File: config.mk
export PLATFORM = ihp-sg13g2
export DESIGN_NAME = program_loader
export DESIGN_NICKNAME = d
export VERILOG_FILES = /design/src/rtl/loader_pkg.sv /design/src/rtl/program_loader_byte_packer.sv /design/src/rtl/program_loader.sv
export SDC_FILE = /design/constraint.sdc
export NUM_CORES = 1
export LEC_CHECK = 0
export BUFFER_PORTS_ARGS = -buffer_cell sg13g2_buf_2
export CAP_MARGIN = 15
export CORE_UTILIZATION = 58
export DETAILED_ROUTE_END_ITERATION = 6
export PLACE_DENSITY = 0.88
export SYNTH_ARGS = -nofsm -noshare
export SYNTH_HDL_FRONTEND = slang
export SYNTH_SLANG_ARGS = --single-unit
File: constraint.sdc
create_clock -name clk -period 2.7 [get_ports clk]
set_clock_uncertainty 0.15 [all_clocks]
set_input_delay 0.27 -clock clk [delete_from_list [all_inputs] [get_ports clk]]
set_output_delay 0.27 -clock clk [all_outputs]
set_load 0.1 [all_outputs]
File: src/rtl/loader_pkg.sv
// Shared types and constants for the boot-time program loader.
// Holds the FSM state encoding and the stream section codes.
package loader_pkg;

  typedef enum logic [2:0] {
    S_SECT,
    S_CNT_HI,
    S_CNT_LO,
    S_PAYLOAD,
    S_DONE,
    S_ERR
  } state_e;

  localparam logic [7:0] SEC_TEXT = 8'h01;
  localparam logic [7:0] SEC_DATA = 8'h02;
  localparam logic [7:0] SEC_END  = 8'hFF;

  localparam int unsigned BYTES_PER_WORD = 4;

endpackage

File: src/rtl/program_loader_byte_packer.sv
// Assembles four MSB-first stream bytes into a 32-bit word.
// word/word_valid are combinational on the 4th byte so the caller can register the write.
module byte_packer
  import loader_pkg::*;
(
  input  logic        clk,
  input  logic        reset,
  input  logic        clear,
  input  logic        byte_valid,
  input  logic [7:0]  byte_in,
  output logic [31:0] word,
  output logic        word_valid
);

  localparam logic [1:0] LAST_IDX = 2'(BYTES_PER_WORD - 1);

  logic [1:0]  byte_idx_q;
  logic [23:0] shift_q;

  always_ff @(posedge clk) begin
    if (!reset || clear) begin
      byte_idx_q <= 2'd0;
      shift_q    <= 24'd0;
    end else if (byte_valid) begin
      byte_idx_q <= byte_idx_q + 2'd1;
      shift_q    <= {shift_q[15:0], byte_in};
    end
  end

  assign word       = {shift_q, byte_in};
  assign word_valid = byte_valid && (byte_idx_q == LAST_IDX);

endmodule

File: src/rtl/program_loader.sv
// Framed byte-stream loader that writes text/data words for the core and holds it idle
// until the end-of-image marker arrives.
module program_loader
  import loader_pkg::*;
#(
  parameter logic [31:0] TEXT_BASE = 32'h0040_0000,
  parameter logic [31:0] DATA_BASE = 32'h1001_0000,
  parameter int unsigned MAX_WORDS = 1024
) (
  input  logic        clk,
  input  logic        reset,
  input  logic [7:0]  in_data,
  input  logic        in_valid,
  output logic        in_ready,
  output logic        mem_we,
  output logic        mem_sel,
  output logic [31:0] mem_addr,
  output logic [31:0] mem_wdata,
  output logic        cpu_run,
  output logic        done,
  output logic        error,
  output logic [15:0] words_loaded
);

  state_e      state_q;
  logic        sel_q;
  logic [31:0] base_q;
  logic [7:0]  cnt_hi_q;
  logic [15:0] count_q;
  logic [15:0] word_idx_q;

  logic        accept;
  logic [15:0] count_next;
  logic        packer_clear;
  logic        packer_valid;
  logic [31:0] word;
  logic        word_valid;

  assign accept       = in_valid && in_ready;
  assign count_next   = {cnt_hi_q, in_data};
  assign packer_clear = accept && (state_q == S_CNT_LO);
  assign packer_valid = accept && (state_q == S_PAYLOAD);

  byte_packer u_byte_packer (
    .clk        (clk),
    .reset      (reset),
    .clear      (packer_clear),
    .byte_valid (packer_valid),
    .byte_in    (in_data),
    .word       (word),
    .word_valid (word_valid)
  );

  always_ff @(posedge clk) begin
    if (!reset) begin
      state_q      <= S_SECT;
      sel_q        <= 1'b0;
      base_q       <= 32'd0;
      cnt_hi_q     <= 8'd0;
      count_q      <= 16'd0;
      word_idx_q   <= 16'd0;
      in_ready     <= 1'b0;
      mem_we       <= 1'b0;
      mem_sel      <= 1'b0;
      mem_addr     <= 32'd0;
      mem_wdata    <= 32'd0;
      cpu_run      <= 1'b0;
      done         <= 1'b0;
      error        <= 1'b0;
      words_loaded <= 16'd0;
    end else begin
      mem_we <= 1'b0;
      // Terminal states keep in_ready low; transitions into them override below.
      if (state_q != S_DONE && state_q != S_ERR) begin
        in_ready <= 1'b1;
      end
      if (accept) begin
        case (state_q)
          S_SECT: begin
            case (in_data)
              SEC_TEXT: begin
                sel_q   <= 1'b0;
                base_q  <= TEXT_BASE;
                state_q <= S_CNT_HI;
              end
              SEC_DATA: begin
                sel_q   <= 1'b1;
                base_q  <= DATA_BASE;
                state_q <= S_CNT_HI;
              end
              SEC_END: begin
                state_q  <= S_DONE;
                done     <= 1'b1;
                cpu_run  <= 1'b1;
                in_ready <= 1'b0;
              end
              default: begin
                state_q  <= S_ERR;
                error    <= 1'b1;
                in_ready <= 1'b0;
              end
            endcase
          end
          S_CNT_HI: begin
            cnt_hi_q <= in_data;
            state_q  <= S_CNT_LO;
          end
          S_CNT_LO: begin
            if (count_next == 16'd0) begin
              state_q <= S_SECT;
            end else if (32'(count_next) > MAX_WORDS) begin
              state_q  <= S_ERR;
              error    <= 1'b1;
              in_ready <= 1'b0;
            end else begin
              count_q    <= count_next;
              word_idx_q <= 16'd0;
              state_q    <= S_PAYLOAD;
            end
          end
          S_PAYLOAD: begin
            if (word_valid) begin
              mem_we    <= 1'b1;
              mem_sel   <= sel_q;
              mem_addr  <= base_q + {14'd0, word_idx_q, 2'b00};
              mem_wdata <= word;
              if (words_loaded != 16'hFFFF) begin
                words_loaded <= words_loaded + 16'd1;
              end
              if (word_idx_q == count_q - 16'd1) begin
                state_q <= S_SECT;
              end else begin
                word_idx_q <= word_idx_q + 16'd1;
              end
            end
          end
          default: ;
        endcase
      end
    end
  end

endmodule

File: ihp-sg13g2_excerpts/config.mk
# Excerpt of ihp-sg13g2/config.mk
# The design's config.mk overrides what is set with ?=.
export DONT_USE_CELLS += \
sg13g2_lgcp_1 \
sg13g2_sighold \
sg13g2_slgcp_1 \
sg13g2_dfrbp_2
export CORE_MARGIN ?= 17.5
export PLACE_DENSITY ?= 0.65
export MIN_ROUTING_LAYER    ?= Metal2
export MAX_ROUTING_LAYER    ?= Metal5
File: ihp-sg13g2_excerpts/tech.lef
# Excerpt of ihp-sg13g2/lef/sg13g2_tech.lef
LAYER Metal2
  TYPE ROUTING ;
  DIRECTION VERTICAL ;
  PITCH 0.48 ;
  WIDTH 0.20 ;
END Metal2
LAYER Metal3
  TYPE ROUTING ;
  DIRECTION HORIZONTAL ;
  PITCH 0.42 ;
  WIDTH 0.20 ;
END Metal3
LAYER Metal4
  TYPE ROUTING ;
  DIRECTION VERTICAL ;
  PITCH 0.48 ;
  WIDTH 0.20 ;
END Metal4
LAYER Metal5
  TYPE ROUTING ;
  DIRECTION HORIZONTAL ;
  PITCH 0.42 ;
  WIDTH 0.20 ;
END Metal5
# Excerpt of ihp-sg13g2/lef/sg13g2_stdcell.lef
SITE CoreSite
  CLASS CORE ;
  SIZE 0.48 BY 3.78 ;
END CoreSite
File: ihp-sg13g2_excerpts/setRC.tcl
# Excerpt of ihp-sg13g2/setRC.tcl
# kohm/um and pF/um, for estimates until the routed wires are extracted.
set_layer_rc -layer Metal2 -resistance 2.53519E-03 -capacitance 1.69121E-04
set_layer_rc -layer Metal3 -resistance 1.54329E-03 -capacitance 1.82832E-04
set_layer_rc -layer Metal4 -resistance 6.31424E-04 -capacitance 1.66454E-04
set_layer_rc -layer Metal5 -resistance 6.84051E-04 -capacitance 8.57431E-05
set_wire_rc -signal -resistance 2.07259E-03 -capacitance 1.73072E-04
set_wire_rc -clock -resistance 2.48603E-03 -capacitance 1.44812E-04
File: ihp-sg13g2_excerpts/cells.lib
/* Excerpt of the cell library that the flow read, with its values unchanged. Cells: for some kinds
   of gate, the type with the most instances after synthesis of the first run. It also covers part
   of the worst setup path after layout of the first run. Delay tables are given for some arcs of
   that path, cut to the rows and columns near its slews and loads. Of an arc's conditions, only
   those that set its delay on the path are kept. Further tables are examples, with their first few
   index points only. Everything else is left out. */
/* ihp-sg13g2/lib/sg13g2_stdcell_typ_1p20V_25C.lib */
library (sg13g2_stdcell_typ_1p20V_25C) {
  delay_model : table_lookup;
  capacitive_load_unit (1,pf);
  leakage_power_unit : "1pW";
  time_unit : "1ns";
  voltage_unit : "1V";
  nom_temperature : 25;
  nom_voltage : 1.2;
  operating_conditions (sg13g2_stdcell_typ_1p20V_25C) {
    process : 1;
    temperature : 25;
    voltage : 1.2;
  }
  power_lut_template (POWER_7x7ds1) {
    variable_1 : input_transition_time;
    variable_2 : total_output_net_capacitance;
  }
  lu_table_template (TIMING_DELAY_7x7ds1) {
    variable_1 : input_net_transition;
    variable_2 : total_output_net_capacitance;
  }
  power_lut_template (passive_POWER_7x1ds1) {
    variable_1 : input_transition_time;
  }
  cell (sg13g2_a21o_1) {
    area : 12.7008;
    pin (X) {
      direction : "output";
      function : "((A1*A2)+B1)";
      timing () {
        related_pin : "A2";
        timing_sense : positive_unate;
        timing_type : combinational;
        when : "!B1";
        cell_rise (TIMING_DELAY_7x7ds1) {
          index_1 ("0.174, 0.3294, 0.6408");
          index_2 ("0.001, 0.0234");
          values ( \
            "0.142171, 0.214277", \
            "0.17877, 0.252846", \
            "0.232075, 0.311295" \
          );
        }
      }
    }
    pin (A1) {
      direction : "input";
      capacitance : 0.00271758;
      rise_capacitance : 0.00270998;
      fall_capacitance : 0.00272519;
    }
    pin (A2) {
      direction : "input";
      capacitance : 0.00280734;
      rise_capacitance : 0.00285139;
      fall_capacitance : 0.00276328;
    }
    pin (B1) {
      direction : "input";
      capacitance : 0.00263163;
      rise_capacitance : 0.00269596;
      fall_capacitance : 0.00256731;
    }
  }
  cell (sg13g2_a21oi_1) {
    area : 9.072;
    cell_leakage_power : 114.477;
    pin (Y) {
      direction : "output";
      function : "!((A1*A2)+B1)";
    }
    pin (A1) {
      direction : "input";
      capacitance : 0.00301392;
      rise_capacitance : 0.00298592;
      fall_capacitance : 0.00304192;
    }
    pin (A2) {
      direction : "input";
      capacitance : 0.00304949;
      rise_capacitance : 0.00309582;
      fall_capacitance : 0.00300316;
    }
    pin (B1) {
      direction : "input";
      capacitance : 0.00287829;
      rise_capacitance : 0.0029488;
      fall_capacitance : 0.00280779;
    }
  }
  cell (sg13g2_buf_1) {
    area : 7.2576;
    cell_leakage_power : 110.317;
    pin (X) {
      direction : "output";
      function : "A";
    }
    pin (A) {
      direction : "input";
      capacitance : 0.00226339;
      rise_capacitance : 0.00229273;
      fall_capacitance : 0.00223405;
    }
  }
  cell (sg13g2_dfrbpq_1) {
    area : 48.9888;
    cell_leakage_power : 510.516;
    pin (Q) {
      direction : "output";
      function : "IQ";
      timing () {
        related_pin : "CLK";
        timing_sense : non_unate;
        timing_type : rising_edge;
        cell_fall (TIMING_DELAY_7x7ds1) {
          index_1 ("0.0186, 0.0966");
          index_2 ("0.039, 0.0648");
          values ( \
            "0.243731, 0.300859", \
            "0.281603, 0.338701" \
          );
        }
      }
    }
    pin (CLK) {
      direction : "input";
      capacitance : 0.00276968;
      rise_capacitance : 0.00296935;
      fall_capacitance : 0.00253673;
      internal_power () {
        rise_power (passive_POWER_7x1ds1) {
          index_1 ("0.0186, 0.0966, 0.174");
          values ( \
            "0.0110468, 0.0106605, 0.0106869" \
          );
        }
      }
    }
    pin (D) {
      direction : "input";
      capacitance : 0.00141962;
      rise_capacitance : 0.00140953;
      fall_capacitance : 0.00142972;
    }
    pin (RESET_B) {
      direction : "input";
      capacitance : 0.00508666;
      rise_capacitance : 0.00509659;
      fall_capacitance : 0.00507838;
    }
    ff (IQ,IQN) {
      clear : "RESET_B'";
      clocked_on : "CLK";
      next_state : "D";
    }
  }
  cell (sg13g2_nand2_1) {
    area : 7.2576;
    cell_leakage_power : 81.2456;
    pin (Y) {
      direction : "output";
      function : "!(A*B)";
      internal_power () {
        related_pin : "B";
        rise_power (POWER_7x7ds1) {
          index_1 ("0.0186, 0.0966, 0.174");
          index_2 ("0.001, 0.0234, 0.039");
          values ( \
            "0.00191815, 0.00206323, 0.00203896", \
            "0.00176814, 0.00192937, 0.00193448", \
            "0.00188254, 0.00186873, 0.00190522" \
          );
        }
      }
    }
    pin (A) {
      direction : "input";
      capacitance : 0.00288593;
      rise_capacitance : 0.00292764;
      fall_capacitance : 0.00284422;
    }
    pin (B) {
      direction : "input";
      capacitance : 0.00297812;
      rise_capacitance : 0.00309603;
      fall_capacitance : 0.0028602;
    }
  }
  cell (sg13g2_nand4_1) {
    area : 10.8864;
    pin (Y) {
      direction : "output";
      function : "!(A*B*C*D)";
      timing () {
        related_pin : "D";
        timing_sense : negative_unate;
        timing_type : combinational;
        cell_rise (TIMING_DELAY_7x7ds1) {
          index_1 ("0.0186, 0.0966");
          index_2 ("0.001, 0.0234");
          values ( \
            "0.0341768, 0.100116", \
            "0.0675785, 0.143957" \
          );
        }
      }
    }
    pin (A) {
      direction : "input";
      capacitance : 0.00287103;
      rise_capacitance : 0.00290247;
      fall_capacitance : 0.00283958;
    }
    pin (B) {
      direction : "input";
      capacitance : 0.00301034;
      rise_capacitance : 0.00310698;
      fall_capacitance : 0.00291369;
    }
    pin (C) {
      direction : "input";
      capacitance : 0.00302907;
      rise_capacitance : 0.00313842;
      fall_capacitance : 0.00291972;
    }
    pin (D) {
      direction : "input";
      capacitance : 0.00299934;
      rise_capacitance : 0.00312127;
      fall_capacitance : 0.00287742;
    }
  }
  cell (sg13g2_nor2_1) {
    area : 7.2576;
    cell_leakage_power : 82.9235;
    pin (Y) {
      direction : "output";
      function : "!(A+B)";
    }
    pin (A) {
      direction : "input";
      capacitance : 0.00304068;
      rise_capacitance : 0.00301218;
      fall_capacitance : 0.00306918;
    }
    pin (B) {
      direction : "input";
      capacitance : 0.00291906;
      rise_capacitance : 0.00299277;
      fall_capacitance : 0.00284534;
    }
  }
  cell (sg13g2_nor4_2) {
    area : 21.7728;
    pin (Y) {
      direction : "output";
      function : "!(A+B+C+D)";
      timing () {
        related_pin : "B";
        timing_sense : negative_unate;
        timing_type : combinational;
        cell_rise (TIMING_DELAY_7x7ds1) {
          index_1 ("0.0186, 0.0966, 0.174, 0.3294");
          index_2 ("0.001, 0.0468");
          values ( \
            "0.106402, 0.381209", \
            "0.131772, 0.407908", \
            "0.148284, 0.429142", \
            "0.171035, 0.469407" \
          );
        }
      }
    }
    pin (A) {
      direction : "input";
      capacitance : 0.00575888;
      rise_capacitance : 0.00569235;
      fall_capacitance : 0.0058254;
    }
    pin (B) {
      direction : "input";
      capacitance : 0.00571716;
      rise_capacitance : 0.00569981;
      fall_capacitance : 0.0057345;
    }
    pin (C) {
      direction : "input";
      capacitance : 0.00567206;
      rise_capacitance : 0.00570015;
      fall_capacitance : 0.00564397;
    }
    pin (D) {
      direction : "input";
      capacitance : 0.00553397;
      rise_capacitance : 0.00571868;
      fall_capacitance : 0.00534926;
    }
  }
  cell (sg13g2_o21ai_1) {
    area : 9.072;
    pin (Y) {
      direction : "output";
      function : "!((A1+A2)*B1)";
      timing () {
        related_pin : "A1";
        timing_sense : negative_unate;
        timing_type : combinational;
        cell_rise (TIMING_DELAY_7x7ds1) {
          index_1 ("0.0186, 0.0966");
          index_2 ("0.039, 0.0648");
          values ( \
            "0.330984, 0.508018", \
            "0.363672, 0.540956" \
          );
        }
      }
    }
    pin (A1) {
      direction : "input";
      capacitance : 0.00337155;
      rise_capacitance : 0.00346418;
      fall_capacitance : 0.00327892;
    }
    pin (A2) {
      direction : "input";
      capacitance : 0.0033406;
      rise_capacitance : 0.00352754;
      fall_capacitance : 0.00315366;
    }
    pin (B1) {
      direction : "input";
      capacitance : 0.00320963;
      rise_capacitance : 0.00329962;
      fall_capacitance : 0.00311964;
    }
  }
  cell (sg13g2_or2_2) {
    area : 10.8864;
    pin (X) {
      direction : "output";
      function : "(A+B)";
      timing () {
        related_pin : "A";
        timing_sense : positive_unate;
        timing_type : combinational;
        cell_fall (TIMING_DELAY_7x7ds1) {
          index_1 ("0.0186, 0.0966, 0.174, 0.3294");
          index_2 ("0.001, 0.0468");
          values ( \
            "0.120569, 0.199018", \
            "0.151225, 0.230196", \
            "0.174911, 0.254961", \
            "0.212216, 0.295897" \
          );
        }
      }
    }
    pin (A) {
      direction : "input";
      capacitance : 0.00245609;
      rise_capacitance : 0.00244437;
      fall_capacitance : 0.00246782;
    }
    pin (B) {
      direction : "input";
      capacitance : 0.00228363;
      rise_capacitance : 0.00233603;
      fall_capacitance : 0.00223122;
    }
  }
  cell (sg13g2_or4_1) {
    area : 14.5152;
    pin (X) {
      direction : "output";
      function : "(A+B+C+D)";
      timing () {
        related_pin : "C";
        timing_sense : positive_unate;
        timing_type : combinational;
        cell_fall (TIMING_DELAY_7x7ds1) {
          index_1 ("0.0966, 0.174, 0.3294");
          index_2 ("0.001, 0.0234");
          values ( \
            "0.191865, 0.279143", \
            "0.213231, 0.301363", \
            "0.247228, 0.338341" \
          );
        }
      }
    }
    pin (A) {
      direction : "input";
      capacitance : 0.00258785;
      rise_capacitance : 0.00260102;
      fall_capacitance : 0.00257468;
    }
    pin (B) {
      direction : "input";
      capacitance : 0.00249715;
      rise_capacitance : 0.00253225;
      fall_capacitance : 0.00246206;
    }
    pin (C) {
      direction : "input";
      capacitance : 0.00246439;
      rise_capacitance : 0.00251537;
      fall_capacitance : 0.00241342;
    }
    pin (D) {
      direction : "input";
      capacitance : 0.00238229;
      rise_capacitance : 0.00248657;
      fall_capacitance : 0.00227801;
    }
  }
}
The excerpt's cells in the synthesized netlist of the first run.
Cells by type: nand2_1 (number 183, area 1328.1 um2); dfrbpq_1 (number 142, area 6956.4 um2); a21oi_1 (number 91, area 825.6 um2); buf_1 (number 59, area 428.2 um2); nor2_1 (number 51, area 370.1 um2); o21ai_1 (number 40, area 362.9 um2); nand4_1 (number 17, area 185.1 um2); a21o_1 (number 10, area 127.0 um2); or4_1 (number 3, area 43.5 um2); nor4_2 (number 1, area 21.8 um2); or2_2 (number 1, area 10.9 um2); types not in the excerpt (25) (number 225, area 2498.3 um2); all cells (number 823, area 13157.9 um2).

Worst setup path after layout of the first run, arc by arc. With extracted wires. A load is pins plus wire; the timer also models wire resistance, so a delay can differ from the table's value at that load.

Path type: register to register. Launch clock arrival: 0.3634 ns.

Arc by arc: dfrbpq_1 (pins CLK -> Q, edge in and out rise -> fall, wire delay to the input 0.0000 ns, slew at the input 0.0251 ns, fanout 8, load capacitance 0.0395 pF, arc delay 0.2478 ns); nor4_2 (pins B -> Y, edge in and out fall -> rise, wire delay to the input 0.0004 ns, slew at the input 0.1259 ns, fanout 7, load capacitance 0.0310 pF, arc delay 0.3201 ns); nand3_1 (pins A -> Y, edge in and out rise -> fall, wire delay to the input 0.0005 ns, slew at the input 0.3103 ns, fanout 5, load capacitance 0.0228 pF, arc delay 0.2987 ns); or4_1 (pins C -> X, edge in and out fall -> fall, wire delay to the input 0.0002 ns, slew at the input 0.2513 ns, fanout 1, load capacitance 0.0043 pF, arc delay 0.2434 ns); nand4_1 (pins D -> Y, edge in and out fall -> rise, wire delay to the input 0.0000 ns, slew at the input 0.0485 ns, fanout 2, load capacitance 0.0085 pF, arc delay 0.0705 ns); nand3b_1 (pins C -> Y, edge in and out rise -> fall, wire delay to the input 0.0001 ns, slew at the input 0.0718 ns, fanout 4, load capacitance 0.0160 pF, arc delay 0.1708 ns); or2_2 (pins A -> X, edge in and out fall -> fall, wire delay to the input 0.0001 ns, slew at the input 0.1543 ns, fanout 3, load capacitance 0.0130 pF, arc delay 0.1898 ns); o21ai_1 (pins A1 -> Y, edge in and out fall -> rise, wire delay to the input 0.0001 ns, slew at the input 0.0494 ns, fanout 8, load capacitance 0.0404 pF, arc delay 0.3532 ns); a21o_1 (pins A2 -> X, edge in and out rise -> rise, wire delay to the input 0.0011 ns, slew at the input 0.4178 ns, fanout 1, load capacitance 0.0032 pF, arc delay 0.2011 ns).

Arrival: 2.4612 ns. Required time: 2.7924 ns. Setup slack: 0.3312 ns.

==> out/results.ini, run 1 <==
[status]
status=complete, but fails checks
violations=fanout limit

[synthesis]
synth_area_leaders=dfrbpq_1 53%, nand2_1 10%, a21oi_1 6.3%
synth_cell_type_count=36
syn_inst=823
synth_top_cell_by_area=dfrbpq_1
ys_warn_count=1
syn_avg_cell_area_um2=16.0
syn-cell-area_um2=13200
synth_ff_type=dfrbpq_1
yosysTopAreaCellShare_pct=52.9
ys_seq_area_share_pct=52.9
synth-seq-cells=142

[power]
ir_drop_mv=4.37
power.density_nw_per_um2=341
p_leak_nw=466

[placed_design]
port_buffers=83
dpl_worst_slack_ns=0.388
dp_hpwl_mm=19.1
placed_area_um2=14700
place_congestion=0.491
placedCellCount=1035

[timing]
fin_crit_ns=2.37
grt_setup_unrepaired=no
tightestPinTransition_ns=0.537
hold_viol_final=0
setup_slack_ns=0.331
fanout_violations=1
fmax_mhz=422
hold_slack_ns=0.0268
maxSlewViolCount=0
slew-limit-headroom_pct=78.6
tns_ns=0
setup_viol_count_final=0
period_share_pct=87.7

[die]
start_util_pct=59.4
rows=39
ios=97
tapCellCount=0
die_area_um2=34500
die_x_um=186
core_um2=22100
fp.dieH_um=186

[route]
ant_nets=0
metal2_length_mm=14.4
wl_per_cell_um=23.7
drt_iter0_markers=427
first_pass_iters=5
viasPerCell=5.73
drc=0
num_vias=6324
wl_metal3_mm=10.4
dr_wl_metal4_mm=1.39
routed_wl_mm=26.2

[worst_setup_path]
cp_num_buf_inv=0
required_ns=2.79
cp_max_fo=8
cp.arrival_ns=2.46
cp_slowest_cell=o21ai_1
endpoint_kind=flop
path_delay_family=simple AND/OR/NAND/NOR gates
crit_chain=nor4_2, nand3_1, or4_1, nand4_1, nand3b_1, or2_2, o21ai_1, a21o_1
cp-start-kind=flop
max_stage_delay_ns=0.35
crit_type=flop to flop

[clocking]
cts_setup_buffers=0
cts.sink_count=142
htreeDepth=5
clk_pin_slew_worst_paths_ns=0.03
insertion_delay_ns=0.37
cts_tree=built
cts_root_buffer=buf_8
clk_path_buf_depth=3
cts_inserted_buffers=49

[final_layout]
final_nets=1103
drive_gt1_share_pct=12.5
final_area_um2=16400
area_growth_syn_to_layout_pct=24.6
antennaDiodeCount=0
fin_cells=1104

[global_routing]
grt_overflow=0
grt_pass1_vias=6365
grt_pass1_wl_mm=42.0
antenna_found_initial=0
grt_usage_pct=10.5
grt_max_degree=17

[job]
max_cap_violations=0

[worst_hold_path]
min_path_type=primary input to flop

## path summary, 6_finish.rpt
kind               startpoint            end  slack (ns)  cells after the start
setup / recovery   count_q[1]  word_idx_q[7]        0.33                      8
hold / removal     in_data[7]   mem_wdata[7]        0.03                      3
setup reg to reg   count_q[1]  word_idx_q[7]        0.33                      8
hold reg to reg   count_q[15]    count_q[15]        0.13                      1
## cell families (layout without fill, tap and decap cells)
| logic type | Yosys count | count (layout) | synth area share, % |
|---|---|---|---|
| other cells | 2 | 155 | 0.110 |
| flops | 142 | 142 | 52.9 |
| mux | 15 | 15 | 2.07 |
| xor+xnor | 31 | 31 | 3.42 |
| compound gates | 149 | 149 | 10.8 |
| buf+inv | 101 | 229 | 6.34 |
| simple gates | 383 | 383 | 24.4 |
## stage by stage
| stage | util [%] | power (mW) |
|---|---|---|
| finish | 74.0 | 5.59 |
| detailed placement | 66.4 | 3.07 |
| CTS | 74.0 | 5.59 |
| floorplan | - | 3.04 |
| global placement | 66.4 | 3.06 |
| global route | 74.0 | 5.73 |
## area by class of cell
cell class	instances	area, µm²
repair buffers	143	1250
fillers	969	5760
clock inverters	14	76.2
clock buffers	49	1500
inverters	23	125
multi-input cells	578	5350
tie cells	155	1120
flip-flops and latches	142	6960
## per-layer routing
| layer | global-route usage, % | share of wire (%) |
|---|---|---|
| Metal4 | 0.313 | 5.3 |
| Metal5 | 0 | 0 |
| Metal3 | 14.8 | 40 |
| Metal2 | 28.4 | 55 |
## power by group
part	internal, mW	switching [mW]
clock network	1.77	0.761
logic	0.0421	0.143
registers	2.86	0.00714
## synth_stat cells, types with 13 or more instances
library cell and instances:
a21oi_1 91, and2_1 30, buf_1 59, dfrbpq_1 142, inv_1 23, mux2_1 15
nand2_1 183, nand3_1 21, nand4_1 17, nor2_1 51, nor3_1 15, nor4_1 13
o21ai_1 40, xnor2_1 14, xor2_1 17
## flip-flops by register name (all words and copies together) (netlist names)
| signal | count |
|---|---|
| mem_wdata | 32 |
| u_byte_packer.shift_q | 24 |
| mem_addr | 19 |
| count_q | 16 |
| word_idx_q | 16 |
| words_loaded | 16 |
| cnt_hi_q | 8 |
| state_q | 3 |
| base_q | 2 |
| u_byte_packer.byte_idx_q | 2 |
| done | 1 |
| error | 1 |
| in_ready | 1 |
| mem_we | 1 |
## what timing repair did
action,CTS,global route
resized for setup,0,0
hold buffers,6,0
setup endpoints to repair,0,0
endpoints found under the hold margin,10,0
## layout by cell type, fill, tap and decap left out
master / instances
nand2_1: 183
and4_1: 4
a21o_1: 10
nor2b_1: 12
buf_16: 16
and2_1: 30
buf_1: 53
nor4_2: 1
nand3b_1: 6
nor4_1: 13
or3_2: 1
dlygate4sd3_1: 6
nand4_1: 17
xor2_1: 17
mux2_1: 15
or2_1: 8
or3_1: 3
nand3_1: 21
a21oi_1: 91
a22oi_1: 3
buf_8: 33
buf_4: 1
or2_2: 1
tiehi: 142
buf_2: 83
xnor2_1: 14
nor2_1: 51
nor3_2: 1
nand2b_1: 12
or4_1: 3
or4_2: 1
tielo: 13
a221oi_1: 5
dfrbpq_1: 142
nor3_1: 15
o21ai_1: 40
inv_1: 37
## tightest hold or removal path: stages
cell	delay, ns
buf_2	0.12
nand2_1	0.05
a21oi_1	0.06
(Power assumes the default switching activity.)
==> run 2, diff against run 1 <==
==> constraint.sdc (replaced) <==
create_clock -name clk -period 2.7 [get_ports clk]
set_clock_uncertainty 0.15 [all_clocks]
set_input_delay 0.405 -clock clk [delete_from_list [all_inputs] [get_ports clk]]
set_output_delay 0.405 -clock clk [all_outputs]
set_load 0.1 [all_outputs]
==> out/results.ini, run 2 (synthesis results as in run 1) <==
[placed_design]
place_congestion=0.513
port_buffers=83
placedCellCount=1039
dp_hpwl_mm=19.3

[timing]
setup_viol_count_final=0
hold_viol_final=0
fanout_violations=1
tns_ns=0
tightestPinTransition_ns=0.581
fin_crit_ns=2.27
slew-limit-headroom_pct=76.8
maxSlewViolCount=0
fmax_mhz=441
period_share_pct=84.0
grt_setup_unrepaired=no

[route]
drt_iter0_markers=391
first_pass_iters=5
routed_wl_mm=26.7
num_vias=6343
wl_per_cell_um=24.2
ant_nets=0
drc=0
viasPerCell=5.76

[clocking]
insertion_delay_ns=0.37
cts_inserted_buffers=49
cts_setup_buffers=0
htreeDepth=5
cts_repair_resize_count=0
holdBufCountCts=0
clk_pin_slew_worst_paths_ns=0.03
cts_root_buffer=buf_8
cts_tree=built
clk_path_buf_depth=3
cts.sink_count=142

[worst_setup_path]
cp-start-kind=flop
cp_max_fo=8
crit_type=flop to flop
cp.arrival_ns=2.37
endpoint_kind=flop
required_ns=2.80

[die]
fp.dieH_um=186
ios=97
start_util_pct=59.4
tapCellCount=0
core_um2=22100
rows=39
die_x_um=186
die_area_um2=34500

[status]
violations=fanout limit
status=complete, but fails checks

[global_routing]
grt_pass1_vias=6321
grt_max_degree=17
grt_pass1_wl_mm=42.4
grt_usage_pct=10.7
grt_overflow=0
antenna_found_initial=0

[worst_hold_path]
min_path_type=primary input to flop

[final_layout]
area_growth_syn_to_layout_pct=24.0
final_nets=1101
largest_reg_flops=32
final_cell_mix=183 x nand2_1, 142 x dfrbpq_1, 142 x tiehi
regMostFlops=mem_wdata
nFillCells=944
reg_top3=mem_wdata: 32 flops, u_byte_packer.shift_q: 24 flops, mem_addr: 19 flops
antennaDiodeCount=0
drive_gt1_share_pct=12.5
layout_commonest_cell=nand2_1
fin_cells=1102

[power]
p_leak_nw=473
power.density_nw_per_um2=342
ir_drop_mv=6.59

[job]
max_cap_violations=0

## run 2: changes by cell type in the layout (fill, tap and decap cells not counted)
cell / before / now
buf_1: 53 / 57
dlygate4sd3_1: 6 / 0
buf_4: 1 / 0
buf_2: 83 / 84
## run 2: where the power goes
group          switching [mW]  internal (mW)  total, mW
sequential            0.00751           2.87       2.87
combinational           0.142         0.0376      0.179
clock                   0.756           1.77       2.53
## run 2: worst paths after layout
kind / startpoint / endpoint / slack [ns] / cells past startpoint
setup / recovery: count_q[9] / word_idx_q[4] / 0.43 / 9
setup reg to reg: count_q[9] / word_idx_q[4] / 0.43 / 9
hold / removal: in_data[1] / cnt_hi_q[1] / 0.11 / 3
hold reg to reg: count_q[15] / count_q[15] / 0.13 / 1
## run 2: layout make-up
| cell class | count | area [µm²] | share of cell area, % |
|---|---|---|---|
| clock buffers | 49 | 1500 | 9.22 |
| clock inverters | 14 | 76.2 | 0.467 |
| flip-flops and latches | 142 | 6960 | 42.6 |
| inverters | 23 | 125 | 0.767 |
| tie cells | 155 | 1120 | 6.90 |
| multi-input cells | 578 | 5350 | 32.8 |
| repair buffers | 141 | 1180 | 7.21 |
## run 2: through the flow
| stage | power, mW | utilization [%] | cell area, µm² | hold WS [ns] | worst slack, ns |
|---|---|---|---|---|---|
| floorplan | 3.04 | - | 14300 | 0.113 | 0.592 |
| global placement | 3.06 | 66.5 | 14700 | 0.125 | 0.521 |
| detailed placement | 3.07 | 66.5 | 14700 | 0.123 | 0.478 |
| CTS | 5.59 | 73.7 | 16300 | 0.0894 | 0.469 |
| global route | 5.73 | 73.7 | 16300 | 0.0840 | 0.256 |
| finish | 5.58 | 73.7 | 16300 | 0.111 | 0.433 |
## run 2: critical path, cell delays in order, from the launching register on
cell and delay [ns]:
dfrbpq_1 0.22, nor4_1 0.27, and4_1 0.24, xnor2_1 0.11, nand4_1 0.18, nand3b_1 0.21, o21ai_1 0.39, buf_1 0.17
o21ai_1 0.09, a21o_1 0.12
## run 2: metal layers
layer,vias up,routed length [µm],global-route usage (%)
Metal5,-,36,0
Metal2,2843,15000,29.4
Metal4,4,1380,0.221
Metal3,256,10200,14.7
Metal1,3240,-,-
==> run 3, diff against run 2 <==
--- a/config.mk
+++ b/config.mk
@@ -7,9 +7,9 @@
 export LEC_CHECK = 0
 export BUFFER_PORTS_ARGS = -buffer_cell sg13g2_buf_2
 export CAP_MARGIN = 15
-export CORE_UTILIZATION = 58
+export CORE_UTILIZATION = 52
 export DETAILED_ROUTE_END_ITERATION = 6
-export PLACE_DENSITY = 0.88
+export PLACE_DENSITY = 0.84
 export SYNTH_ARGS = -nofsm -noshare
 export SYNTH_HDL_FRONTEND = slang
 export SYNTH_SLANG_ARGS = --single-unit
==> constraint.sdc (replaced) <==
create_clock -name clk -period 1.9 [get_ports clk]
set_clock_uncertainty 0.15 [all_clocks]
set_input_delay 0.285 -clock clk [delete_from_list [all_inputs] [get_ports clk]]
set_output_delay 0.285 -clock clk [all_outputs]
set_load 0.1 [all_outputs]
==> out/results.ini, run 3 (synthesis results as in run 1) <==
[status]
status=complete, but fails checks
violations=fanout limit, setup timing

[worst_setup_path]
cp_num_buf_inv=2
cp_slowest_cell=nor4_2
max_stage_delay_ns=0.23
cp_max_fo=8
crit_start=count_q[3]
cp-start-kind=flop
path_delay_family=simple AND/OR/NAND/NOR gates
reg2reg_from=count_q[3]
required_ns=2.00
cp.arrival_ns=2.01
crit_type=flop to flop
crit_chain=nor4_2, nand4_1, buf_1, nor3_1, or3_1, nand3_1, or2_2, o21ai_1, buf_4, a21o_1
endpoint_kind=flop

[final_layout]
final_nets=1161
layout_commonest_cell=nand2_1
largest_reg_flops=32
fin_cells=1162
final_cell_mix=183 x nand2_1, 142 x tiehi, 139 x dfrbpq_1
antennaDiodeCount=0
drive_gt1_share_pct=13.5
regMostFlops=mem_wdata
final_core_util_pct=68.6
nFillCells=1128
multi_input_comb_area_um2=5380
reg_top3=mem_wdata: 32 flops, u_byte_packer.shift_q: 24 flops, mem_addr: 19 flops
ff_latch_area_um2=6960
area_growth_syn_to_layout_pct=28.1

[clocking]
clk_path_buf_depth=3
cts.sink_count=142
clk_pin_slew_worst_paths_ns=0.03
cts_tree=built
htreeDepth=5
insertion_delay_ns=0.37
cts_inserted_buffers=49
cts_root_buffer=buf_8

[die]
rows=41
die_x_um=194
tapCellCount=0
die_area_um2=37700
ios=97
core_um2=24500
fp.dieH_um=194
start_util_pct=53.6

[power]
p_leak_nw=590
ir_drop_mv=7.53
power.density_nw_per_um2=471

[global_routing]
grt_max_degree=17
grt_usage_pct=9.68
grt_pass1_vias=6381
antenna_found_initial=0
grt_overflow=0
grt_pass1_wl_mm=41.8

[timing]
setup_slack_ns=-0.00710
grt_setup_unrepaired=yes
fmax_mhz=524
setup_viol_count_final=2
fanout_violations=1
period_share_pct=100
hold_slack_ns=0.0861
maxSlewViolCount=0
tightestPinTransition_ns=0.248
hold_viol_final=0
fin_crit_ns=1.91
slew-limit-headroom_pct=90.1

[route]
drt_iter0_markers=365
wl_per_cell_um=23.1
drc=0
ant_nets=0
viasPerCell=5.59
routed_wl_mm=26.8
num_vias=6493
first_pass_iters=5

[placed_design]
port_buffers=83
placedCellCount=1086
dp_hpwl_mm=20.0
place_congestion=0.530

[worst_hold_path]
min_from=reset
min_path_type=primary input to flop

[job]
max_cap_violations=0

==> run 3: what timing repair did <==
| item | 4_1_cts | 5_1_grt |
|---|---|---|
| hold endpoints to repair | 1 | 0 |
| pin swaps | 2 | 12 |
| hold buffers | 1 | 0 |
| endpoints found under the setup margin | 8 | 25 |
| gates resized for setup | 2 | 7 |
| setup buffers | 2 | 10 |
==> run 3: worst paths after layout <==
check,to,slack [ns],depth (start not counted)
setup / recovery,word_idx_q[7],-0.007,10
hold / removal,word_idx_q[0],0.09,4
setup reg to reg,word_idx_q[7],-0.007,10
hold reg to reg,count_q[15],0.13,1
==> run 3: cell type report <==
cell class              instances  share of cell area, %
flip-flops and latches        142                   41.3
multi-input cells             578                   31.9
repair buffers                201                   9.96
clock buffers                  49                   8.93
inverters                      23                  0.743
clock inverters                14                  0.452
tie cells                     155                   6.68
==> run 3: power by group <==
part | switching (mW) | total (mW) | internal, mW
combinational | 0.206 | 0.272 | 0.0658
clock | 1.07 | 3.58 | 2.52
sequential | 0.00932 | 4.08 | 4.07
==> run 3: worst min-delay path, cell delays in order <==
cell	delay, ns
buf_2	0.10
nand2_1	0.07
nor3_1	0.05
a21o_1	0.07
==> run 3: per-stage QoR <==
step / worst slack [ns] / area, µm² / setup TNS [ns] / power (mW)
6_report: -0.00710 / 16900 / -0.0124 / 7.94
3_3_place_gp: 0.0532 / 15100 / 0 / 4.36
5_1_grt: -0.120 / 16900 / -1.47 / 8.14
3_5_place_dp: -0.0211 / 15100 / -0.107 / 4.37
2_1_floorplan: -0.000118 / 14300 / -0.000206 / 4.31
4_1_cts: 0.00511 / 16700 / 0 / 7.95
==> run 3: layer usage <==
metal	GRT usage, %	routed length [µm]	vias up
Metal1	-	-	3363
Metal2	24.6	13600	2856
Metal3	14.8	11400	274
Metal4	0.355	1770	0
Metal5	0	0	-
